Note: the PDK is modified. The flow below ran on IHP SG13G2 with a modified .lib file, in which the cells' delays, pin capacitances and power were randomly rescaled. The results are therefore not those of the original IHP SG13G2. The other PDK files (.lef, .gds, wire RC) are unchanged.

`src/rtl/mips16_pkg.sv`:
```
// Shared MIPS16 definitions: instruction width, field bit positions, opcodes,
// and the IF/ID buffer occupancy states.
package mips16_pkg;

    localparam int INSTR_W = 32;

    localparam int OPC_HI   = 31;
    localparam int OPC_LO   = 26;
    localparam int RS_HI    = 25;
    localparam int RS_LO    = 21;
    localparam int RT_HI    = 20;
    localparam int RT_LO    = 16;
    localparam int RD_HI    = 15;
    localparam int RD_LO    = 11;
    localparam int SHAMT_HI = 10;
    localparam int SHAMT_LO = 6;
    localparam int FUNCT_HI = 5;
    localparam int FUNCT_LO = 0;
    localparam int IMM_HI   = 15;
    localparam int IMM_LO   = 0;
    localparam int TGT_HI   = 25;
    localparam int TGT_LO   = 0;

    localparam logic [5:0] OP_ANDI = 6'h0C;
    localparam logic [5:0] OP_ORI  = 6'h0D;
    localparam logic [5:0] OP_XORI = 6'h0E;
    localparam logic [5:0] OP_LUI  = 6'h0F;

    typedef enum logic [1:0] {
        ST_EMPTY = 2'd0,
        ST_ONE   = 2'd1,
        ST_FULL  = 2'd2
    } fifo_state_e;

    // Logical immediates are zero-extended in decode; everything else is signed.
    function automatic logic is_zext_op(input logic [5:0] opcode);
        return (opcode == OP_ANDI) || (opcode == OP_ORI) || (opcode == OP_XORI);
    endfunction

endpackage

```
`src/rtl/ifid_stage_if.sv`:
```
// Fetch-side and decode-side signals of the IF/ID stage. The stage uses the
// slave modport; its environment (fetch + decode) uses master.
interface ifid_stage_if #(
    parameter int PC_W = 32
);
    logic                          if_valid;
    logic                          if_ready;
    logic [mips16_pkg::INSTR_W-1:0] if_instr;
    logic [PC_W-1:0]               if_pc;
    logic                          flush;
    logic                          id_valid;
    logic                          id_ready;
    logic [PC_W-1:0]               id_pc;
    logic [5:0]                    id_opcode;
    logic [4:0]                    id_rs;
    logic [4:0]                    id_rt;
    logic [4:0]                    id_rd;
    logic [4:0]                    id_shamt;
    logic [5:0]                    id_funct;
    logic [15:0]                   id_imm16;
    logic [25:0]                   id_target;
`ifdef IFID_IMM_ZEXT_EN
    logic                          id_imm_zext;
`endif

    modport slave (
        input  if_valid, if_instr, if_pc, flush, id_ready,
`ifdef IFID_IMM_ZEXT_EN
        output id_imm_zext,
`endif
        output if_ready, id_valid, id_pc, id_opcode, id_rs, id_rt, id_rd,
               id_shamt, id_funct, id_imm16, id_target
    );

    modport master (
        output if_valid, if_instr, if_pc, flush, id_ready,
`ifdef IFID_IMM_ZEXT_EN
        input  id_imm_zext,
`endif
        input  if_ready, id_valid, id_pc, id_opcode, id_rs, id_rt, id_rd,
               id_shamt, id_funct, id_imm16, id_target
    );

endinterface

```
`src/rtl/ifid_fifo2.sv`:
```
// Two-entry {pc, instr} skid buffer with 1-bit wrapping pointers; the occupancy
// FSM (EMPTY/ONE/FULL) doubles as the entry count. Flush beats push and pop.
module ifid_fifo2
    import mips16_pkg::*;
#(
    parameter int PC_W = 32
) (
    input  logic               clk,
    input  logic               rst_n,
    input  logic               push_valid,
    output logic               push_ready,
    input  logic [PC_W-1:0]    push_pc,
    input  logic [INSTR_W-1:0] push_instr,
    input  logic               flush,
    output logic               pop_valid,
    input  logic               pop_ready,
    output logic [PC_W-1:0]    head_pc,
    output logic [INSTR_W-1:0] head_instr
);

    fifo_state_e        state_q, state_d;
    logic               wr_ptr_q, wr_ptr_d;
    logic               rd_ptr_q, rd_ptr_d;
    logic [PC_W-1:0]    pc_mem_q    [2];
    logic [PC_W-1:0]    pc_mem_d    [2];
    logic [INSTR_W-1:0] instr_mem_q [2];
    logic [INSTR_W-1:0] instr_mem_d [2];
    logic               push;
    logic               pop;

    // Handshake readiness comes only from registered state.
    assign push_ready = (state_q != ST_FULL);
    assign pop_valid  = (state_q != ST_EMPTY);
    assign push       = push_valid & push_ready;
    assign pop        = pop_valid & pop_ready;
    assign head_pc    = pc_mem_q[rd_ptr_q];
    assign head_instr = instr_mem_q[rd_ptr_q];

    always_comb begin
        state_d     = state_q;
        wr_ptr_d    = wr_ptr_q;
        rd_ptr_d    = rd_ptr_q;
        pc_mem_d    = pc_mem_q;
        instr_mem_d = instr_mem_q;
        if (flush) begin
            state_d  = ST_EMPTY;
            wr_ptr_d = 1'b0;
            rd_ptr_d = 1'b0;
        end else begin
            if (push) begin
                pc_mem_d[wr_ptr_q]    = push_pc;
                instr_mem_d[wr_ptr_q] = push_instr;
                wr_ptr_d              = wr_ptr_q + 1'b1;
            end
            if (pop) begin
                rd_ptr_d = rd_ptr_q + 1'b1;
            end
            unique case (state_q)
                ST_EMPTY: if (push)         state_d = ST_ONE;
                ST_ONE:   if (push && !pop) state_d = ST_FULL;
                          else if (!push && pop) state_d = ST_EMPTY;
                ST_FULL:  if (pop)          state_d = ST_ONE;
                default:                    state_d = ST_EMPTY;
            endcase
        end
    end

    always_ff @(posedge clk or negedge rst_n) begin
        if (!rst_n) begin
            state_q  <= ST_EMPTY;
            wr_ptr_q <= 1'b0;
            rd_ptr_q <= 1'b0;
            for (int i = 0; i < 2; i++) begin
                pc_mem_q[i]    <= '0;
                instr_mem_q[i] <= '0;
            end
        end else begin
            state_q     <= state_d;
            wr_ptr_q    <= wr_ptr_d;
            rd_ptr_q    <= rd_ptr_d;
            pc_mem_q    <= pc_mem_d;
            instr_mem_q <= instr_mem_d;
        end
    end

endmodule

```
`src/rtl/ifid_stage.sv`:
```
// IF/ID stage: 2-entry buffer plus MIPS field split of the head instruction.
// Define IFID_IMM_ZEXT_EN to add the id_imm_zext output for logical immediates.
module ifid_stage
    import mips16_pkg::*;
#(
    parameter int PC_W  = 32,
    parameter int DEPTH = 2
) (
    input  logic         clk,
    input  logic         rst_n,
    ifid_stage_if.slave  bus
);

    generate
        if (DEPTH != 2) begin : g_depth_check
            $error("ifid_stage: DEPTH must be 2");
        end
    endgenerate

    logic               head_valid;
    logic [PC_W-1:0]    head_pc;
    logic [INSTR_W-1:0] head_instr;
    logic [INSTR_W-1:0] instr_g;

    ifid_fifo2 #(.PC_W(PC_W)) u_fifo (
        .clk        (clk),
        .rst_n      (rst_n),
        .push_valid (bus.if_valid),
        .push_ready (bus.if_ready),
        .push_pc    (bus.if_pc),
        .push_instr (bus.if_instr),
        .flush      (bus.flush),
        .pop_valid  (head_valid),
        .pop_ready  (bus.id_ready),
        .head_pc    (head_pc),
        .head_instr (head_instr)
    );

    // Stale entry contents never leak out: everything reads 0 while empty.
    always_comb begin
        instr_g       = head_valid ? head_instr : '0;
        bus.id_valid  = head_valid;
        bus.id_pc     = head_valid ? head_pc : '0;
        bus.id_opcode = instr_g[OPC_HI:OPC_LO];
        bus.id_rs     = instr_g[RS_HI:RS_LO];
        bus.id_rt     = instr_g[RT_HI:RT_LO];
        bus.id_rd     = instr_g[RD_HI:RD_LO];
        bus.id_shamt  = instr_g[SHAMT_HI:SHAMT_LO];
        bus.id_funct  = instr_g[FUNCT_HI:FUNCT_LO];
        bus.id_imm16  = instr_g[IMM_HI:IMM_LO];
        bus.id_target = instr_g[TGT_HI:TGT_LO];
    end

`ifdef IFID_IMM_ZEXT_EN
    assign bus.id_imm_zext = head_valid & is_zext_op(instr_g[OPC_HI:OPC_LO]);
`endif

endmodule
```
`src/flat_wrapper.sv`:
```
// flat-port wrapper written by rule: the top's interface ports become plain ports
module ifid_stage_flat import mips16_pkg::*;
#(
    parameter int PC_W  = 32,
    parameter int DEPTH = 2
)
  (clk, rst_n, bus_if_valid, bus_if_instr, bus_if_pc, bus_flush, bus_id_ready, bus_if_ready, bus_id_valid, bus_id_pc, bus_id_opcode, bus_id_rs, bus_id_rt, bus_id_rd, bus_id_shamt, bus_id_funct, bus_id_imm16, bus_id_target);
  ifid_stage_if #(.PC_W(PC_W)) bus_i ();
  input  logic clk;
  input  logic rst_n;
  input wire logic [$bits(bus_i.if_valid)-1:0] bus_if_valid;
  input wire logic [$bits(bus_i.if_instr)-1:0] bus_if_instr;
  input wire logic [$bits(bus_i.if_pc)-1:0] bus_if_pc;
  input wire logic [$bits(bus_i.flush)-1:0] bus_flush;
  input wire logic [$bits(bus_i.id_ready)-1:0] bus_id_ready;
  output wire logic [$bits(bus_i.if_ready)-1:0] bus_if_ready;
  output wire logic [$bits(bus_i.id_valid)-1:0] bus_id_valid;
  output wire logic [$bits(bus_i.id_pc)-1:0] bus_id_pc;
  output wire logic [$bits(bus_i.id_opcode)-1:0] bus_id_opcode;
  output wire logic [$bits(bus_i.id_rs)-1:0] bus_id_rs;
  output wire logic [$bits(bus_i.id_rt)-1:0] bus_id_rt;
  output wire logic [$bits(bus_i.id_rd)-1:0] bus_id_rd;
  output wire logic [$bits(bus_i.id_shamt)-1:0] bus_id_shamt;
  output wire logic [$bits(bus_i.id_funct)-1:0] bus_id_funct;
  output wire logic [$bits(bus_i.id_imm16)-1:0] bus_id_imm16;
  output wire logic [$bits(bus_i.id_target)-1:0] bus_id_target;
  assign bus_i.if_valid = bus_if_valid;
  assign bus_i.if_instr = bus_if_instr;
  assign bus_i.if_pc = bus_if_pc;
  assign bus_i.flush = bus_flush;
  assign bus_i.id_ready = bus_id_ready;
  assign bus_if_ready = bus_i.if_ready;
  assign bus_id_valid = bus_i.id_valid;
  assign bus_id_pc = bus_i.id_pc;
  assign bus_id_opcode = bus_i.id_opcode;
  assign bus_id_rs = bus_i.id_rs;
  assign bus_id_rt = bus_i.id_rt;
  assign bus_id_rd = bus_i.id_rd;
  assign bus_id_shamt = bus_i.id_shamt;
  assign bus_id_funct = bus_i.id_funct;
  assign bus_id_imm16 = bus_i.id_imm16;
  assign bus_id_target = bus_i.id_target;
  ifid_stage #(.PC_W(PC_W), .DEPTH(DEPTH)) u_core (.clk(clk), .rst_n(rst_n), .bus(bus_i));
endmodule
```
`config.mk`:
```
export PLATFORM = ihp-sg13g2
export DESIGN_NAME = ifid_stage_flat
export DESIGN_NICKNAME = d
export VERILOG_FILES = /design/src/rtl/mips16_pkg.sv /design/src/rtl/ifid_stage_if.sv /design/src/rtl/ifid_fifo2.sv /design/src/rtl/ifid_stage.sv /design/src/flat_wrapper.sv
export SDC_FILE = /design/constraint.sdc
export NUM_CORES = 1
export LEC_CHECK = 0
export ABC_CLOCK_PERIOD_IN_PS = 1450
export BUFFER_PORTS_ARGS = -buffer_cell sg13g2_buf_2
export CELL_PAD_IN_SITES_DETAIL_PLACEMENT = 2
export CELL_PAD_IN_SITES_GLOBAL_PLACEMENT = 2
export CORE_MARGIN = 20
export CORE_UTILIZATION = 41
export CTS_CLUSTER_DIAMETER = 200
export DETAILED_ROUTE_END_ITERATION = 16
export LIB_FILES = /design/modified/sg13g2_stdcell_typ_1p20V_25C.lib
export PLACE_DENSITY = 0.84
export REMOVE_ABC_BUFFERS = 1
export SYNTH_ARGS = -nofsm -noshare
export SYNTH_HDL_FRONTEND = slang
export SYNTH_HIERARCHICAL = 1
export SYNTH_SLANG_ARGS = --single-unit
```
`constraint.sdc`:
```
create_clock -name clk -period 1.45 [get_ports clk]
set_input_delay 0.145 -clock clk [delete_from_list [all_inputs] [get_ports clk]]
set_output_delay 0.145 -clock clk [all_outputs]
set_load 0.005 [all_outputs]
```
`ihp-sg13g2_excerpts/config.mk`:
```
# From ihp-sg13g2/config.mk (excerpt)
# A value set with ?= is a default, which the design's own settings replace.
export DONT_USE_CELLS += \
sg13g2_lgcp_1 \
sg13g2_sighold \
sg13g2_slgcp_1 \
sg13g2_dfrbp_2
export CORE_MARGIN ?= 17.5
export PLACE_DENSITY ?= 0.65
export MIN_ROUTING_LAYER    ?= Metal2
export MAX_ROUTING_LAYER    ?= Metal5
```
`ihp-sg13g2_excerpts/tech.lef`:
```
# From ihp-sg13g2/lef/sg13g2_tech.lef (excerpt)
LAYER Metal1
  TYPE ROUTING ;
  DIRECTION HORIZONTAL ;
  PITCH 0.42 ;
  WIDTH 0.16 ;
END Metal1
LAYER Metal2
  TYPE ROUTING ;
  DIRECTION VERTICAL ;
  PITCH 0.48 ;
  WIDTH 0.20 ;
END Metal2
LAYER Metal3
  TYPE ROUTING ;
  DIRECTION HORIZONTAL ;
  PITCH 0.42 ;
  WIDTH 0.20 ;
END Metal3
LAYER Metal4
  TYPE ROUTING ;
  DIRECTION VERTICAL ;
  PITCH 0.48 ;
  WIDTH 0.20 ;
END Metal4
LAYER Metal5
  TYPE ROUTING ;
  DIRECTION HORIZONTAL ;
  PITCH 0.42 ;
  WIDTH 0.20 ;
END Metal5
# From ihp-sg13g2/lef/sg13g2_stdcell.lef (excerpt)
SITE CoreSite
  CLASS CORE ;
  SIZE 0.48 BY 3.78 ;
END CoreSite
```
`ihp-sg13g2_excerpts/setRC.tcl`:
```
# From ihp-sg13g2/setRC.tcl (excerpt)
# kohm/um and pF/um, for estimates until the routed wires are extracted.
set_layer_rc -layer Metal2 -resistance 2.53519E-03 -capacitance 1.69121E-04
set_layer_rc -layer Metal3 -resistance 1.54329E-03 -capacitance 1.82832E-04
set_layer_rc -layer Metal4 -resistance 6.31424E-04 -capacitance 1.66454E-04
set_layer_rc -layer Metal5 -resistance 6.84051E-04 -capacitance 8.57431E-05
set_wire_rc -signal -resistance 2.07259E-03 -capacitance 1.73072E-04
set_wire_rc -clock -resistance 2.48603E-03 -capacitance 1.44812E-04
```
`ihp-sg13g2_excerpts/modified/cells.lib`:
```
/* Modified .lib (not the original IHP SG13G2 values) */
/* An excerpt, not the whole library; the values are the modified ones that the flow read. It holds,
   for a selection of cell families, the type with the most total area after synthesis of run 1.
   Some cells of the worst setup path after synthesis of run 1 are included. Delay tables are given
   for some arcs of that path, cut to the rows and columns near its slews and loads. Where several
   tables fit an arc's edges, the slowest sets its delay; tables that set no delay on this path are
   left out. Further tables are examples, with their first few index points only. Everything else is
   left out. */
/* /design/modified/sg13g2_stdcell_typ_1p20V_25C.lib (modified) */
library (sg13g2_stdcell_typ_1p20V_25C) {
  delay_model : table_lookup;
  capacitive_load_unit (1,pf);
  leakage_power_unit : "1pW";
  time_unit : "1ns";
  voltage_unit : "1V";
  nom_voltage : 1.2;
  power_lut_template (POWER_7x7ds1) {
    variable_1 : input_transition_time;
    variable_2 : total_output_net_capacitance;
  }
  lu_table_template (TIMING_DELAY_7x7ds1) {
    variable_1 : input_net_transition;
    variable_2 : total_output_net_capacitance;
  }
  power_lut_template (passive_POWER_7x1ds1) {
    variable_1 : input_transition_time;
  }
  cell (sg13g2_a21oi_1) {
    area : 9.072;
    cell_leakage_power : 96.1607;
    pin (Y) {
      direction : "output";
      function : "!((A1*A2)+B1)";
      timing () {
        related_pin : "A1";
        timing_sense : negative_unate;
        timing_type : combinational;
        cell_rise (TIMING_DELAY_7x7ds1) {
          index_1 ("0.0186, 0.0966");
          index_2 ("0.001, 0.0234, 0.039");
          values ( \
            "0.0342444, 0.130453, 0.196177", \
            "0.0530329, 0.154148, 0.220182" \
          );
        }
      }
    }
    pin (A1) {
      direction : "input";
      capacitance : 0.00316462;
    }
    pin (A2) {
      direction : "input";
      capacitance : 0.00320196;
    }
    pin (B1) {
      direction : "input";
      capacitance : 0.0030222;
    }
  }
  cell (sg13g2_and2_1) {
    area : 9.072;
    cell_leakage_power : 83.9421;
    pin (X) {
      direction : "output";
      function : "(A*B)";
      timing () {
        related_pin : "B";
        timing_sense : positive_unate;
        timing_type : combinational;
        cell_fall (TIMING_DELAY_7x7ds1) {
          index_1 ("0.0186, 0.0966, 0.174");
          index_2 ("0.001, 0.0234");
          values ( \
            "0.0479269, 0.0920127", \
            "0.0759454, 0.120913", \
            "0.0942724, 0.140292" \
          );
        }
      }
      internal_power () {
        related_pin : "B";
        rise_power (POWER_7x7ds1) {
          index_1 ("0.0186, 0.0966");
          index_2 ("0.001, 0.0234");
          values ( \
            "0.0055624, 0.00584888", \
            "0.00538691, 0.00564337" \
          );
        }
      }
    }
    pin (A) {
      direction : "input";
      capacitance : 0.00246628;
    }
    pin (B) {
      direction : "input";
      capacitance : 0.00246004;
    }
  }
  cell (sg13g2_buf_1) {
    area : 7.2576;
    pin (X) {
      direction : "output";
      function : "A";
      timing () {
        related_pin : "A";
        timing_sense : positive_unate;
        timing_type : combinational;
        cell_rise (TIMING_DELAY_7x7ds1) {
          index_1 ("0.0186, 0.0966");
          index_2 ("0.001, 0.0234");
          values ( \
            "0.0477129, 0.110702", \
            "0.0796553, 0.143259" \
          );
        }
        cell_fall (TIMING_DELAY_7x7ds1) {
          index_1 ("0.0186, 0.0966");
          index_2 ("0.001, 0.0234");
          values ( \
            "0.0505904, 0.103575", \
            "0.082062, 0.136451" \
          );
        }
      }
    }
    pin (A) {
      direction : "input";
      capacitance : 0.00178808;
    }
  }
  cell (sg13g2_buf_2) {
    area : 9.072;
    pin (X) {
      direction : "output";
      function : "A";
      timing () {
        related_pin : "A";
        timing_sense : positive_unate;
        timing_type : combinational;
        cell_rise (TIMING_DELAY_7x7ds1) {
          index_1 ("0.0186, 0.0966");
          index_2 ("0.001, 0.0468, 0.078");
          values ( \
            "0.0538256, 0.121154, 0.163168", \
            "0.0897681, 0.158134, 0.200102" \
          );
        }
      }
    }
    pin (A) {
      direction : "input";
      capacitance : 0.00206922;
    }
  }
  cell (sg13g2_buf_8) {
    area : 23.5872;
    cell_leakage_power : 685.763;
    pin (X) {
      direction : "output";
      function : "A";
    }
    pin (A) {
      direction : "input";
      capacitance : 0.00676697;
    }
  }
  cell (sg13g2_dfrbpq_1) {
    area : 48.9888;
    cell_leakage_power : 285.889;
    pin (Q) {
      direction : "output";
      function : "IQ";
      timing () {
        related_pin : "CLK";
        timing_sense : non_unate;
        timing_type : rising_edge;
        cell_rise (TIMING_DELAY_7x7ds1) {
          index_1 ("0.0186, 0.0966");
          index_2 ("0.001, 0.0234, 0.039");
          values ( \
            "0.103166, 0.146227, 0.174816", \
            "0.127963, 0.171403, 0.200068" \
          );
        }
      }
    }
    pin (CLK) {
      direction : "input";
      capacitance : 0.00282507;
      internal_power () {
        rise_power (passive_POWER_7x1ds1) {
          index_1 ("0.0186, 0.0966");
          values ( \
            "0.00883744, 0.0085284" \
          );
        }
      }
    }
    pin (D) {
      direction : "input";
      capacitance : 0.00144801;
    }
    pin (RESET_B) {
      direction : "input";
      capacitance : 0.00518839;
    }
    ff (IQ,IQN) {
      clear : "RESET_B'";
      clocked_on : "CLK";
      next_state : "D";
    }
  }
  cell (sg13g2_inv_1) {
    area : 5.4432;
    cell_leakage_power : 69.9336;
    pin (Y) {
      direction : "output";
      function : "!(A)";
      timing () {
        related_pin : "A";
        timing_sense : negative_unate;
        timing_type : combinational;
        cell_rise (TIMING_DELAY_7x7ds1) {
          index_1 ("0.0186, 0.0966");
          index_2 ("0.001, 0.0234, 0.039");
          values ( \
            "0.013984, 0.0577299, 0.0871332", \
            "0.0270867, 0.0866177, 0.117193" \
          );
        }
      }
    }
    pin (A) {
      direction : "input";
      capacitance : 0.00255203;
    }
  }
  cell (sg13g2_mux2_1) {
    area : 18.144;
    cell_leakage_power : 147.803;
    pin (X) {
      direction : "output";
      function : "(!S*A0)+(S*A1)";
      timing () {
        related_pin : "S";
        timing_sense : negative_unate;
        timing_type : combinational;
        when : "(A0 * !A1)";
        cell_fall (TIMING_DELAY_7x7ds1) {
          index_1 ("0.0186, 0.0966, 0.174");
          index_2 ("0.001, 0.0234");
          values ( \
            "0.130291, 0.192403", \
            "0.161672, 0.223717", \
            "0.18167, 0.243604" \
          );
        }
      }
      internal_power () {
        related_pin : "S";
        rise_power (POWER_7x7ds1) {
          index_1 ("0.0186, 0.0966, 0.174");
          index_2 ("0.001, 0.0234");
          values ( \
            "0.00825986, 0.00860621", \
            "0.00817674, 0.00850552", \
            "0.00814835, 0.0084127" \
          );
        }
      }
    }
    pin (A0) {
      direction : "input";
      capacitance : 0.00261372;
    }
    pin (A1) {
      direction : "input";
      capacitance : 0.00271153;
    }
    pin (S) {
      direction : "input";
      capacitance : 0.00474729;
    }
  }
  cell (sg13g2_nand3b_1) {
    area : 12.7008;
    cell_leakage_power : 92.8216;
    pin (Y) {
      direction : "output";
      function : "!(!A_N*B*C)";
      timing () {
        related_pin : "A_N";
        timing_sense : positive_unate;
        timing_type : combinational;
        cell_rise (TIMING_DELAY_7x7ds1) {
          index_1 ("0.0186, 0.0966, 0.174");
          index_2 ("0.001, 0.0234, 0.039");
          values ( \
            "0.0312975, 0.068115, 0.0928142", \
            "0.0503578, 0.087536, 0.112318", \
            "0.0624623, 0.0998925, 0.124708" \
          );
        }
      }
    }
    pin (A_N) {
      direction : "input";
      capacitance : 0.00226701;
    }
    pin (B) {
      direction : "input";
      capacitance : 0.00303255;
    }
    pin (C) {
      direction : "input";
      capacitance : 0.00304964;
    }
  }
  cell (sg13g2_nor2_1) {
    area : 7.2576;
    cell_leakage_power : 42.291;
    pin (Y) {
      direction : "output";
      function : "!(A+B)";
      timing () {
        related_pin : "A";
        timing_sense : negative_unate;
        timing_type : combinational;
        cell_rise (TIMING_DELAY_7x7ds1) {
          index_1 ("0.0186, 0.0966, 0.174");
          index_2 ("0.001, 0.0234");
          values ( \
            "0.0264272, 0.108938", \
            "0.0413347, 0.128545", \
            "0.0494348, 0.145653" \
          );
        }
      }
    }
    pin (A) {
      direction : "input";
      capacitance : 0.00243254;
    }
    pin (B) {
      direction : "input";
      capacitance : 0.00233525;
    }
  }
  cell (sg13g2_o21ai_1) {
    area : 9.072;
    cell_leakage_power : 98.7792;
    pin (Y) {
      direction : "output";
      function : "!((A1+A2)*B1)";
      timing () {
        related_pin : "A1";
        timing_sense : negative_unate;
        timing_type : combinational;
        cell_rise (TIMING_DELAY_7x7ds1) {
          index_1 ("0.0186, 0.0966");
          index_2 ("0.001, 0.0234");
          values ( \
            "0.0721888, 0.241517", \
            "0.102976, 0.276515" \
          );
        }
      }
    }
    pin (A1) {
      direction : "input";
      capacitance : 0.00279839;
    }
    pin (A2) {
      direction : "input";
      capacitance : 0.0027727;
    }
    pin (B1) {
      direction : "input";
      capacitance : 0.00266399;
    }
  }
  cell (sg13g2_or2_1) {
    area : 9.072;
    cell_leakage_power : 59.7454;
    pin (X) {
      direction : "output";
      function : "(A+B)";
      timing () {
        related_pin : "A";
        timing_sense : positive_unate;
        timing_type : combinational;
        cell_rise (TIMING_DELAY_7x7ds1) {
          index_1 ("0.0186, 0.0966");
          index_2 ("0.001, 0.0234, 0.039");
          values ( \
            "0.0479117, 0.10399, 0.140908", \
            "0.0795008, 0.136024, 0.172987" \
          );
        }
      }
    }
    pin (A) {
      direction : "input";
      capacitance : 0.00259219;
    }
    pin (B) {
      direction : "input";
      capacitance : 0.00241198;
    }
  }
  cell (sg13g2_xor2_1) {
    area : 14.5152;
    cell_leakage_power : 164.487;
    pin (X) {
      direction : "output";
      function : "(A^B)";
      timing () {
        related_pin : "A";
        timing_sense : non_unate;
        timing_type : combinational;
        cell_rise (TIMING_DELAY_7x7ds1) {
          index_1 ("0.0186, 0.0966, 0.174");
          index_2 ("0.001, 0.0234");
          values ( \
            "0.0328867, 0.106774", \
            "0.0489102, 0.12531", \
            "0.058716, 0.140913" \
          );
        }
      }
    }
    pin (A) {
      direction : "input";
      capacitance : 0.0053431;
    }
    pin (B) {
      direction : "input";
      capacitance : 0.00477612;
    }
  }
}
```
Results with the modified .lib:
; ---- Use of the excerpt's cells after synthesis of run 1
[synth_cells_by_type]
columns = lib_cell, count, area_um2
row1 = dfrbpq_1, 132, 6466.5
row2 = mux2_1, 192, 3483.6
row3 = and2_1, 66, 598.8
row4 = buf_8, 14, 330.2
row5 = buf_1, 45, 326.6
row6 = buf_2, 8, 72.6
row7 = o21ai_1, 4, 36.3
row8 = a21oi_1, 3, 27.2
row9 = nor2_1, 3, 21.8
row10 = or2_1, 2, 18.1
row11 = xor2_1, 1, 14.5
row12 = nand3b_1, 1, 12.7
row13 = inv_1, 2, 10.9
row14 = types not in the excerpt (8), 14, 406.4
row15 = all cells, 487, 11826.3

; ---- Cell delays on the worst setup path before layout of run 1
; OpenSTA, ideal clock, no wires.
[synth_path_start]
path_kind = flip-flop to output port
launch_clock_arrival_ns = 0.0000
[synth_path_arcs]
columns = lib_cell, pins, edges, in_slew_ns, fanout, load_pF, arc_delay_ns
row1 = dfrbpq_1, CLK to Q, rise to rise, 0.0000, 1, 0.0018, 0.0988
row2 = buf_1, A to X, rise to rise, 0.0134, 2, 0.0039, 0.0538
row3 = buf_2, A to X, rise to rise, 0.0252, 10, 0.0345, 0.1061
row4 = buf_2, A to X, rise to rise, 0.0770, 10, 0.0479, 0.1503
row5 = mux2_1, S to X, rise to fall, 0.1024, 1, 0.0024, 0.1671
row6 = and2_1, B to X, fall to fall, 0.0315, 3, 0.0085, 0.0674
row7 = buf_1, A to X, fall to fall, 0.0292, 1, 0.0050, 0.0644
[synth_capture]
arrival_time_ns = 0.7079
required_time_ns = 1.3050
path_slack_ns = 0.5971

Results with the modified .lib:
==> out/metrics.sh, run 1 <==
FINAL_MAX_SLEW_VIOL_COUNT=0
CRITPATHLAUNCHTYPE='flip-flop'
HOLD_DEPTH=2
TIMING.CRITICAL_PATH.ARRIVAL_NS=1.18
TIMING_HOLD_VIOLATIONS_FINAL=0
CLK_PATH_BUF_DEPTH=3
SYNTH_COMPOUND_GATE_AREA_SHARE=0.00537
FAILING_CHECKS='fanout limit'
TYPE_OF_THE_SETUP_PATH_WITH_THE_LEAST_SLACK='reg -> out'
SYN-MEAN-INSTANCE-AREA_UM2=24.3
COMB_POWER_SHARE=0.148
DRV.MAX_CAP_VIOLATION_COUNT=0
TAP-CELL-COUNT=0
GRT_START_MAX_NET_PINS=17
VDD_IR_DROP_MAX_mV=10.5
SYNTH_FLOP_CELL='sg13g2_dfrbpq_1'
CLOCK_LATENCY_ON_THE_WORST_SKEW_PAIR_NS=0.32
GRT_OVF=0
CTS_ROOT_BUF='sg13g2_buf_8'
SYNTH_XOR_XNOR_AREA_SHARE=0.00123
CP.REQUIRED_NS=1.31
HOLD_CLASS='in -> reg'
GATE_COUNT_OF_THE_MAPPED_NETLIST=487
ANTENNA_VIOLATING_NETS_POST_ROUTE=0
DRCVIOLATIONCOUNT=0
SYNTH_SEQ_CELLS=132
WORST_SLEW_MARGIN_REL=0.884
NETLIST_TOP_CELLS_AREA='sg13g2_dfrbpq_1 55%, sg13g2_mux2_1 29%, sg13g2_and2_1 5.1%, sg13g2_buf_8 2.8%, sg13g2_buf_1 2.8%'
BOUNDARYPINS=177
POST_SYNTHESIS_CELL_AREA_MM2=0.0118
CTS.REPORTEDPATHS.CLKPINSLEW_NS=0.03
GRT_PASS1_WL_MM=42.3
DRT_FIRST_PASS_ITERS=4
PATH_MAX_FANOUT=7
POSTLAYOUTCOREUTIL=0.552
DIE_Y_UM=210
NUM_VIAS=4538
GRT_PASS1_VIAS=5300
INSERTEDDIODECOUNT=0
SYNTH.LARGEST_AREA_CELL='sg13g2_dfrbpq_1'
INITIAL_CORE_UTIL=0.420
FINAL_MIN_PERIOD_OVER_CLOCK_PERIOD=0.915
INITIAL_ANTENNA_VIOLATION_COUNT=0
DRT-WIRELENGTH-PER-CELL_UM=36.2
CLOCK_SKEW_NS=0.00501
CORE.ROWCOUNT=44
ENDPOINT_KIND='output pin'
VIA_PER_INST=5.81
RSZ0062_AT_GRT='no'
CORE_MM2=0.0282
PORT_BUFFERS=176
HPWLAFTERDP_MM=20.0
SETUP-VIOLATIONS-FINAL=0
CLOCKPOWERSHARE=0.431
NUMBER_OF_MAX_FANOUT_VIOLATIONS_IN_THE_FINAL_REPORT=1
P_SEQ_FRAC=0.421
FP.DIEAREA_MM2=0.0440
CTS_TREE='built'
DIE_W_UM=210
SYNTH_MUX_AREA_FRAC=0.295
POST-CTS-SETUP-BUFFER-COUNT=0
SYN2LAYOUT_AREA_GROWTH_PCT=31.5
INTERNAL_POWER_uW=9890
CTS_MADE_BUFFERS=49
GR-USAGE-ALL-LAYERS=0.0852
SYNTH-SIMPLE-AREA-SHARE=0.0604
FRACTION_OF_LAYOUT_INSTANCES_USING_A_DRIVE_STRENGTH_ABOVE_1=0.315
MAXIMUM_LEVEL_OF_THE_CTS_H_TREE=5
SWITCH_PWR_uW=2240
YOSYSTOPAREACELLSHARE=0.547
FINALHOLDWORSTSLACK_NS=0.0241
DETAIL_ROUTE.ITER0.VIOLATIONS=206
NUMBER_OF_DISTINCT_LIBRARY_CELL_VARIANTS_IN_THE_GATE_LEVEL_NETLIST_AFTER_SYNTHESIS=21
PLACE_CONGESTION=0.574
YOSYS_WARNINGS=5
TIMING.FINAL.CRIT_PERIOD_NS=1.33
R2R.WORST_PATH.CELLS=6
FMAXACHIEVABLE_MHz=754
TIGHTESTPINTRANSITION_NS=0.291
DETAIL_ROUTE.WIRELENGTH_MM=28.3
TOTAL_LEAKAGE_POWER_uW=0.664
SYNTH-SEQ-AREA-SHARE=0.547
CELLPOWERDENSITY_mW_PER_MM2=780
NUM-NETS-FINAL=848
SYNTH_COMB_AREA_LEADER='multiplexers'
OUTCOME='finished with violations'
CLOCK_SINKS=132
P_SW_FRAC=0.184
==> through the flow <==
stage | power, µW | TNS [ns] | area [µm²] | cells | setup slack [ns]
2_1_floorplan | 5970 | -56.96 | 10800 | 412 | -0.549
3_3_place_gp | 6670 | 0 | 12900 | 664 | 0.372
3_5_place_dp | 6780 | 0 | 12900 | 664 | 0.304
4_1_cts | 12200 | 0 | 15400 | 775 | 0.0191
5_1_grt | 12600 | 0 | 15500 | 781 | 0.0291
6_report | 12100 | 0 | 15500 | 781 | 0.123
==> per-layer routing <==
| layer | GRT usage | wire length [µm] | up-vias |
|---|---|---|---|
| Metal2 | 0.233 | 17100 | 2175 |
| Metal3 | 0.121 | 11100 | 28 |
| Metal1 | - | - | 2335 |
| Metal5 | 0 | 0 | - |
| Metal4 | 0 | 117 | 0 |
==> kinds of logic after synthesis <==
| group | count (synthesis) |
|---|---|
| muxes | 192 |
| DFF | 132 |
| buffers and inverters | 78 |
| and+or+nand+nor | 77 |
| AOI/OAI and AO/OA | 7 |
| xor gates and xnor gates | 1 |
==> synthesized netlist by cell type, types with 2 or more instances <==
cell / instances
sg13g2_buf_16: 7
sg13g2_dfrbpq_1: 132
sg13g2_and2_1: 66
sg13g2_buf_1: 45
sg13g2_mux2_1: 192
sg13g2_buf_8: 14
sg13g2_nor2_1: 3
sg13g2_buf_2: 8
sg13g2_a21oi_1: 3
sg13g2_or2_1: 2
sg13g2_o21ai_1: 4
sg13g2_inv_1: 2
==> worst max-delay path, cell delays in order (launching register included) <==
cell             delay (ns)
sg13g2_dfrbpq_1        0.17
sg13g2_buf_2           0.16
sg13g2_buf_1           0.18
sg13g2_mux2_1          0.21
sg13g2_and2_1          0.07
sg13g2_buf_2           0.07
==> final timing paths <==
path / start / to / slack [ns]
max reg2reg: u_core/u_fifo/state_q[0]$_DFFE_PN0P_ / u_core/u_fifo/instr_mem_q[2]$_DFFE_PN0P_ / 0.38
min in group asynchronous: rst_n / u_core/u_fifo/pc_mem_q[56]$_DFFE_PN0P_ / 0.18
max: u_core/u_fifo/rd_ptr_q$_DFFE_PN0P_ / bus_id_rt[3] / 0.12
min: bus_if_instr[31] / u_core/u_fifo/instr_mem_q[63]$_DFFE_PN0P_ / 0.02
min reg2reg: u_core/u_fifo/instr_mem_q[28]$_DFFE_PN0P_ / u_core/u_fifo/instr_mem_q[28]$_DFFE_PN0P_ / 0.23
max in group asynchronous: rst_n / u_core/u_fifo/instr_mem_q[26]$_DFFE_PN0P_ / 0.86
==> cell usage in the layout (no fill, tap or decap), drive strengths merged <==
master,count
nor2b,2
xor2,1
a21oi,3
nor2,3
buf,305
nor3,1
o21ai,4
nor4,1
nand3b,1
mux2,192
dlygate4sd3,64
nand4,1
dfrbpq,132
and2,66
or2,2
inv,3
==> timing repair <==
action                                 in CTS  in global routing
endpoints found under the hold margin      90                  8
hold buffers                               58                  6
setup endpoints to repair                   8                 51
gates resized for setup                     1                  6
pin swaps                                   0                  0
==> final cells by class <==
| type | count | area [µm²] |
|---|---|---|
| Sequential cell | 132 | 6470 |
| Clock buffer | 53 | 1560 |
| Inverter | 3 | 21.8 |
| Multi-Input combinational cell | 277 | 4280 |
| Fill cell | 1539 | 12600 |
| Timing Repair Buffer | 316 | 3220 |
==> power groups by stage <==
stage          sequential (µW)  clock (µW)  combinational (µW)
2_1_floorplan             5030           0                 941
3_3_place_gp              5080           0                1590
3_5_place_dp              5130           0                1640
4_1_cts                   5120        5270                1780
5_1_grt                   5180        5480                1950
6_report                  5110        5230                1790
==> flip-flops by register name, indices dropped and copies added, names as in the netlist <==
signal	count
u_core/u_fifo/wr_ptr_q	1
u_core/u_fifo/instr_mem_q	64
u_core/u_fifo/rd_ptr_q	1
u_core/u_fifo/state_q	2
u_core/u_fifo/pc_mem_q	64
Note: power is estimated with default switching activity, not from simulation.
==> inputs of run 2 (changes only) <==
--- a/config.mk
+++ b/config.mk
@@ -7,14 +7,14 @@
 export LEC_CHECK = 0
 export ABC_CLOCK_PERIOD_IN_PS = 1450
 export BUFFER_PORTS_ARGS = -buffer_cell sg13g2_buf_2
-export CELL_PAD_IN_SITES_DETAIL_PLACEMENT = 2
-export CELL_PAD_IN_SITES_GLOBAL_PLACEMENT = 2
+export CELL_PAD_IN_SITES_DETAIL_PLACEMENT = 0
+export CELL_PAD_IN_SITES_GLOBAL_PLACEMENT = 1
 export CORE_MARGIN = 20
-export CORE_UTILIZATION = 41
+export CORE_UTILIZATION = 30
 export CTS_CLUSTER_DIAMETER = 200
 export DETAILED_ROUTE_END_ITERATION = 16
 export LIB_FILES = /design/modified/sg13g2_stdcell_typ_1p20V_25C.lib
-export PLACE_DENSITY = 0.84
+export PLACE_DENSITY = 0.55
 export REMOVE_ABC_BUFFERS = 1
 export SYNTH_ARGS = -nofsm -noshare
 export SYNTH_HDL_FRONTEND = slang
Results with the modified .lib:
==> run 2 against run 1 <==
The run still ends with fanout limit unresolved. Utilization fell by 14 points. Critical path depth did not move. Fmax fell by 1.5%. Final area rose by 0.29%. Count of clock-buffer cells in the layout did not move. Power fell by 1.1%. Highest routed layer unchanged.
==> out/metrics.sh, run 2 (same netlist as run 1, synthesis figures left out) <==
SWITCH_PWR_uW=2100
TOTAL_POWER_uW=12000
CORE_MM2=0.0382
PLACED_CELLS=665
CELLPOWERDENSITY_mW_PER_MM2=769
INSTANCES_NO_FILL=784
ENDPOINT_KIND='output pin'
CTS.REPORTEDPATHS.CLKPINSLEW_NS=0.02
NUM_VIAS=4325
GRT_START_MAX_NET_PINS=17
FINAL_MAX_SLEW_VIOL_COUNT=0
TYPE_OF_THE_SETUP_PATH_WITH_THE_LEAST_SLACK='reg -> out'
CLK_PATH_BUF_DEPTH=3
NUMBER_OF_MAX_FANOUT_VIOLATIONS_IN_THE_FINAL_REPORT=1
CLOCK_LATENCY_ON_THE_WORST_SKEW_PAIR_NS=0.32
WORST_SLEW_MARGIN_REL=0.905
GRT_PASS1_VIAS=5057
FRACTION_OF_LAYOUT_INSTANCES_USING_A_DRIVE_STRENGTH_ABOVE_1=0.314
TIMING.CRITICAL_PATH.ARRIVAL_NS=1.20
SYN2LAYOUT_AREA_GROWTH_PCT=31.8
DRCVIOLATIONCOUNT=0
SETUP-TNS-FINAL_NS=0
FINAL_MIN_PERIOD_OVER_CLOCK_PERIOD=0.929
HIGHEST_COUNT_CELLS_IN_THE_LAYOUT_IGNORING_FILL_AND_TAPS='192 x sg13g2_mux2_1, 188 x sg13g2_buf_2, 132 x sg13g2_dfrbpq_1, 66 x sg13g2_dlygate4sd3_1, 66 x sg13g2_and2_1'
SETUP_WS_NS=0.103
SLOWEST_STAGE='sg13g2_buf_1'
CLOCKPOWERSHARE=0.433
DIE_Y_UM=239
FINALHOLDWORSTSLACK_NS=0.0140
TIGHTESTPINTRANSITION_NS=0.237
FILLERS=2281
TOTAL_LEAKAGE_POWER_uW=1.09
PLACEMENT.SETUP.WORST_SLACK_NS=0.350
TOP_REGS='u_core/u_fifo/instr_mem_q (64), u_core/u_fifo/pc_mem_q (64), u_core/u_fifo/state_q (2)'
DRV.MAX_CAP_VIOLATION_COUNT=0
ROUTED_METAL2_LENGTH_MM=13.3
CORE.ROWCOUNT=51
FP.DIEAREA_MM2=0.0569
TAP-CELL-COUNT=0
TIMING.FINAL.CRIT_PERIOD_NS=1.35
FMAXACHIEVABLE_MHz=742
ANTENNA_VIOLATING_NETS_POST_ROUTE=0
METAL4WIRELENGTH_UM=7
PORT_BUFFERS=176
PLACE_CONGESTION=0.570
CP.REQUIRED_NS=1.31
DETAIL_ROUTE.WIRELENGTH_MM=24.7
GR-USAGE-ALL-LAYERS=0.0572
CLOCK_SINKS=132
CP.BUFFERS_INVERTERS=3
NUM-NETS-FINAL=851
INTERNAL_POWER_uW=9900
GRT_OVF=0
VDD_IR_DROP_MAX_mV=6.78
DRT_FIRST_PASS_ITERS=3
SLOWEST_DELAY_NS=0.23
P_SEQ_FRAC=0.423
RSZ0062_AT_GRT='no'
CELL_TYPE_WITH_THE_HIGHEST_OCCURRENCE_COUNT_ON_THE_CRITICAL_PATH='sg13g2_buf_1'
SETUP-VIOLATIONS-FINAL=0
VIA_PER_INST=5.52
KIND_OF_CELL_ADDING_THE_MOST_DELAY_TO_THE_CRITICAL_PATH='buffers and inverters'
BOUNDARYPINS=177
INITIAL_ANTENNA_VIOLATION_COUNT=0
INSERTEDDIODECOUNT=0
DRT-WIRELENGTH-PER-CELL_UM=31.5
TIMING.CRITICAL_PATH.CELLS='buf_1, buf_1, mux2_1, and2_1, buf_2'
CRITPATHLAUNCHTYPE='flip-flop'
CTS_ROOT_BUF='sg13g2_buf_8'
TIMING_HOLD_VIOLATIONS_FINAL=0
PATH_MAX_FANOUT=8
DETAIL_ROUTE.ITER0.VIOLATIONS=72
WORST-R2R-SETUP-SLACK_NS=0.45
CTS_MADE_BUFFERS=49
HOLD_CLASS='in -> reg'
DIE_W_UM=239
FINAL_COMMON_CELL='sg13g2_mux2_1'
MAXIMUM_LEVEL_OF_THE_CTS_H_TREE=5
INITIAL_CORE_UTIL=0.309
ROUTE.METAL3.WL_MM=11.4
CLOCK_SKEW_NS=0.00526
COMB_POWER_SHARE=0.145
POST-CTS-SETUP-BUFFER-COUNT=0
OUTCOME='finished with violations'
GRT_PASS1_WL_MM=37.1
P_SW_FRAC=0.175
HPWLAFTERDP_MM=19.2
CTS_TREE='built'
FAILING_CHECKS='fanout limit'
run 2: changes by cell type in the layout (fill, tap and decap cells not counted), sizes merged:
cell | before | now
buf | 305 | 306
dlygate4sd3 | 64 | 66
run 2: final cells by class:
type,count,area (µm²),share of cell area
Inverter,3,21.8,0.00140
Sequential cell,132,6470,0.415
Timing Repair Buffer,319,3260,0.209
Clock buffer,53,1560,0.100
Multi-Input combinational cell,277,4280,0.274
run 2: worst reg2reg max path, delay by kind of cell, from the launching register on:
kind	cells	stage delay (ns)
and+or+nand+nor	2	0.14
muxes	1	0.20
buffers and inverters	3	0.43
DFF	1	0.14
run 2: layer usage:
layer	global-route usage	share of wire
Metal5	0	0
Metal4	0	0.00028
Metal3	0.0968	0.46
Metal2	0.136	0.54
run 2: power by group through the flow:
stage          logic [µW]  clock network [µW]  registers (µW)
4_1_cts              1770                5240            5080
3_3_place_gp         1630                   0            5090
3_5_place_dp         1640                   0            5100
5_1_grt              1900                5440            5140
2_1_floorplan         941                   0            5030
6_report             1740                5190            5070
run 2: timing repair:
item / 4_1_cts / 5_1_grt
hold buffers: 63 / 3
hold endpoints to repair: 113 / 5
endpoints found under the setup margin: 0 / 27
resized for setup: 0 / 4
run 2: worst paths after layout:
path | start | to | depth (start not counted)
worst max register to register | u_core/u_fifo/state_q[1]$_DFFE_PN0P_ | u_core/u_fifo/pc_mem_q[14]$_DFFE_PN0P_ | 6
max in group asynchronous | rst_n | u_core/u_fifo/pc_mem_q[0]$_DFFE_PN0P_ | 4
min in group asynchronous | rst_n | u_core/u_fifo/instr_mem_q[1]$_DFFE_PN0P_ | 1
worst min-delay path | bus_if_pc[15] | u_core/u_fifo/pc_mem_q[47]$_DFFE_PN0P_ | 2
worst min register to register | u_core/u_fifo/instr_mem_q[29]$_DFFE_PN0P_ | u_core/u_fifo/instr_mem_q[29]$_DFFE_PN0P_ | 1
worst max-delay path | u_core/u_fifo/rd_ptr_q$_DFFE_PN0P_ | bus_id_target[3] | 5
run 2: metrics by stage:
| step | cell area, µm² | utilization |
|---|---|---|
| after floorplan | 10800 | - |
| after CTS | 15500 | 0.406 |
| after global placement | 12900 | 0.339 |
| final | 15600 | 0.408 |
| after detailed placement | 12900 | 0.339 |
| after global routing | 15600 | 0.408 |
==> inputs of run 3 (changes only) <==
--- a/config.mk
+++ b/config.mk
@@ -5,6 +5,7 @@
 export SDC_FILE = /design/constraint.sdc
 export NUM_CORES = 1
 export LEC_CHECK = 0
+export ABC_AREA = 1
 export ABC_CLOCK_PERIOD_IN_PS = 1450
 export BUFFER_PORTS_ARGS = -buffer_cell sg13g2_buf_2
 export CELL_PAD_IN_SITES_DETAIL_PLACEMENT = 0
@@ -14,7 +15,7 @@
 export CTS_CLUSTER_DIAMETER = 200
 export DETAILED_ROUTE_END_ITERATION = 16
 export LIB_FILES = /design/modified/sg13g2_stdcell_typ_1p20V_25C.lib
-export PLACE_DENSITY = 0.55
+export PLACE_DENSITY = 0.57
 export REMOVE_ABC_BUFFERS = 1
 export SYNTH_ARGS = -nofsm -noshare
 export SYNTH_HDL_FRONTEND = slang
Results with the modified .lib:
==> run 3 against run 2 <==
The flow still finishes with violations (fanout limit). Setup slack improved by 0.089 ns. Sequential share of layout area fell by 3.3 points. Combinational power rose by 50%. Routed wire length rose by 11%.
==> out/metrics.sh, run 3 <==
PLACED_CELL_AREA_MM2=0.0143
CTS_ROOT_BUF='sg13g2_buf_8'
FRACTION_OF_LAYOUT_INSTANCES_USING_A_DRIVE_STRENGTH_ABOVE_1=0.289
SETUP-VIOLATIONS-FINAL=0
VDD_IR_DROP_MAX_mV=10.6
TIMING.RR.START='u_core/u_fifo/state_q[0]$_DFFE_PN0P_'
YOSYS_WARNINGS=5
R2R.WORST_PATH.CELLS=10
TAP-CELL-COUNT=0
CTS_MADE_BUFFERS=49
GR-USAGE-ALL-LAYERS=0.0586
NUMBER_OF_DISTINCT_LIBRARY_CELL_VARIANTS_IN_THE_GATE_LEVEL_NETLIST_AFTER_SYNTHESIS=21
TOP_REGS='u_core/u_fifo/instr_mem_q (64), u_core/u_fifo/pc_mem_q (64), u_core/u_fifo/state_q (2)'
DETAIL_ROUTE.WIRELENGTH_MM=27.4
WORST-R2R-SETUP-SLACK_NS=0.49
BOUNDARYPINS=177
DRT-WIRELENGTH-PER-CELL_UM=22.7
PLACE_CONGESTION=0.539
TIMING.CRITICAL_PATH.ARRIVAL_NS=1.11
FINAL_MIN_PERIOD_OVER_CLOCK_PERIOD=0.868
INSTANCES_NO_FILL=1207
CORE_MM2=0.0440
CP.REQUIRED_NS=1.31
DETAIL_ROUTE.ITER0.VIOLATIONS=166
SYNTH.LARGEST_AREA_CELL='sg13g2_dfrbpq_1'
GRT_UTIL_METAL3=0.101
TYPE_OF_THE_SETUP_PATH_WITH_THE_LEAST_SLACK='reg -> out'
GRT_UTIL_METAL4=0
CTS.REPORTEDPATHS.CLKPINSLEW_NS=0.02
SYNTH-SEQ-AREA-SHARE=0.478
GRT_START_MAX_NET_PINS=17
INITIAL_ANTENNA_VIOLATION_COUNT=0
DIE_W_UM=252
GRT_PASS1_WL_MM=43.6
YOSYSTOPAREACELLSHARE=0.478
ANTENNA_VIOLATING_NETS_POST_ROUTE=0
PLACED_CELLS=1087
GRT_PASS1_VIAS=6702
CTS_TREE='built'
INITIAL_CORE_UTIL=0.307
VIA_PER_INST=4.93
MAXIMUM_LEVEL_OF_THE_CTS_H_TREE=5
CLOCK_SINKS=132
CRITPATHLAUNCHTYPE='flip-flop'
SYN2LAYOUT_AREA_GROWTH_PCT=25.2
HIGHEST_COUNT_CELLS_IN_THE_LAYOUT_IGNORING_FILL_AND_TAPS='196 x sg13g2_inv_1, 180 x sg13g2_buf_2, 147 x sg13g2_nor2_1, 133 x sg13g2_a21oi_1, 132 x sg13g2_dfrbpq_1'
FP.DIEAREA_MM2=0.0636
DRV.MAX_CAP_VIOLATION_COUNT=0
POST_SYNTHESIS_CELL_AREA_MM2=0.0135
DRT_FIRST_PASS_ITERS=4
SYNTH_FLOP_CELL='sg13g2_dfrbpq_1'
CLOCK_SKEW_NS=0.00326
POSTLAYOUTCOREUTIL=0.384
FILLERS=2884
CORE.ROWCOUNT=55
TOTAL_LEAKAGE_POWER_uW=1.27
INSERTEDDIODECOUNT=0
SETUP-TNS-FINAL_NS=0
GRT_OVF=0
OUTCOME='finished with violations'
NETLIST_TOP_CELLS_AREA='sg13g2_dfrbpq_1 48%, sg13g2_a21oi_1 8.9%, sg13g2_inv_1 7.9%, sg13g2_nor2_1 7.9%, sg13g2_a21oi_2 6.4%'
POST_SYNTH_MOST_FREQUENT_CELLS='196 x sg13g2_inv_1, 147 x sg13g2_nor2_1, 133 x sg13g2_a21oi_1'
NUM_VIAS=5945
PORT_BUFFERS=176
TIGHTESTPINTRANSITION_NS=0.270
PATH_MAX_FANOUT=8
TIMING_HOLD_VIOLATIONS_FINAL=0
FMAXACHIEVABLE_MHz=794
CELLPOWERDENSITY_mW_PER_MM2=754
NUMBER_OF_MAX_FANOUT_VIOLATIONS_IN_THE_FINAL_REPORT=1
HPWLAFTERDP_MM=21.2
GRT_MOST_USED_LAYER='Metal2'
SYN-MEAN-INSTANCE-AREA_UM2=15.1
FINAL_AREA_MM2=0.0169
FAILING_CHECKS='fanout limit'
R2R_END='u_core/u_fifo/pc_mem_q[55]$_DFFE_PN0P_'
YOSYSMOSTFREQUENTCELL='sg13g2_inv_1'
POST-CTS-SETUP-BUFFER-COUNT=0
SYNTH_SEQ_CELLS=132
CLOCK_LATENCY_ON_THE_WORST_SKEW_PAIR_NS=0.32
GATE_COUNT_OF_THE_MAPPED_NETLIST=894
HOLD_CLASS='in -> async'
WORST_SLEW_MARGIN_REL=0.892
GRT.METAL2_USAGE=0.137
DRCVIOLATIONCOUNT=0
NUM-NETS-FINAL=1274
CLK_PATH_BUF_DEPTH=3
RSZ0062_AT_GRT='no'
ENDPOINT_KIND='output pin'
FINAL_MAX_SLEW_VIOL_COUNT=0
DIE_Y_UM=252
FINAL_COMMON_CELL='sg13g2_inv_1'
TIMING.FINAL.CRIT_PERIOD_NS=1.26
[run 3: how the worst max path moves through the flow]
stage / start / endpoint / cells after the start
finish: u_core/u_fifo/rd_ptr_q$_DFFE_PN0P_ / bus_id_pc[29] / 8
global route: u_core/u_fifo/rd_ptr_q$_DFFE_PN0P_ / bus_id_imm16[3] / 7
CTS: u_core/u_fifo/state_q[1]$_DFFE_PN0P_ / bus_id_target[14] / 7
detailed placement: u_core/u_fifo/state_q[1]$_DFFE_PN0P_ / bus_id_target[14] / 7
global placement: u_core/u_fifo/rd_ptr_q$_DFFE_PN0P_ / bus_id_pc[23] / 8
floorplan: u_core/u_fifo/state_q[0]$_DFFE_PN0P_ / u_core/u_fifo/pc_mem_q[46]$_DFFE_PN0P_ / 7
[run 3: timing repair]
item                       in CTS  in global routing
hold buffers                   67                  0
hold endpoints to repair      130                  0
setup endpoints to repair       0                 22
gates resized for setup         0                  3
[run 3: metrics by stage]
step           hold slack, ns  power (µW)  worst slack (ns)
4_1_cts                 0.175       12900            0.0846
5_1_grt                 0.193       13500            0.0273
3_3_place_gp            0.180        7510             0.428
6_report                0.183       12800             0.191
3_5_place_dp            0.181        7530             0.428
2_1_floorplan           0.172        6260             0.162
[run 3: final cells by class]
type	instances	area (µm²)	share of cell area
inverter	197	1070	0.0635
sequential	132	6470	0.382
multi-input combinational	472	4320	0.255
clock buffer	53	1560	0.0923
timing repair buffer	353	3500	0.207
[run 3: power breakdown]
group,switching [µW],total [µW],internal [µW]
Sequential,170,4960,4790
Combinational,1320,2610,1290
Clock,1240,5190,3960
[run 3: kinds of logic after synthesis]
logic type	synth area share
AND/OR/NAND/NOR	0.165
flip-flops	0.478
buffers and inverters	0.202
AO/OA/AOI/OAI	0.154
[run 3: layer usage]
metal	up-vias	routed length, µm
Metal5	-	0
Metal4	0	36
Metal3	6	13000
Metal2	2561	14400
Metal1	3378	-
[run 3: critical path, cell delays in order, from the launching register on]
cell	delay, ns
sg13g2_dfrbpq_1	0.19
sg13g2_buf_2	0.15
sg13g2_buf_1	0.09
sg13g2_buf_1	0.14
sg13g2_nor2_1	0.04
sg13g2_a21oi_1	0.07
sg13g2_nand2_1	0.03
sg13g2_inv_1	0.02
sg13g2_buf_2	0.06
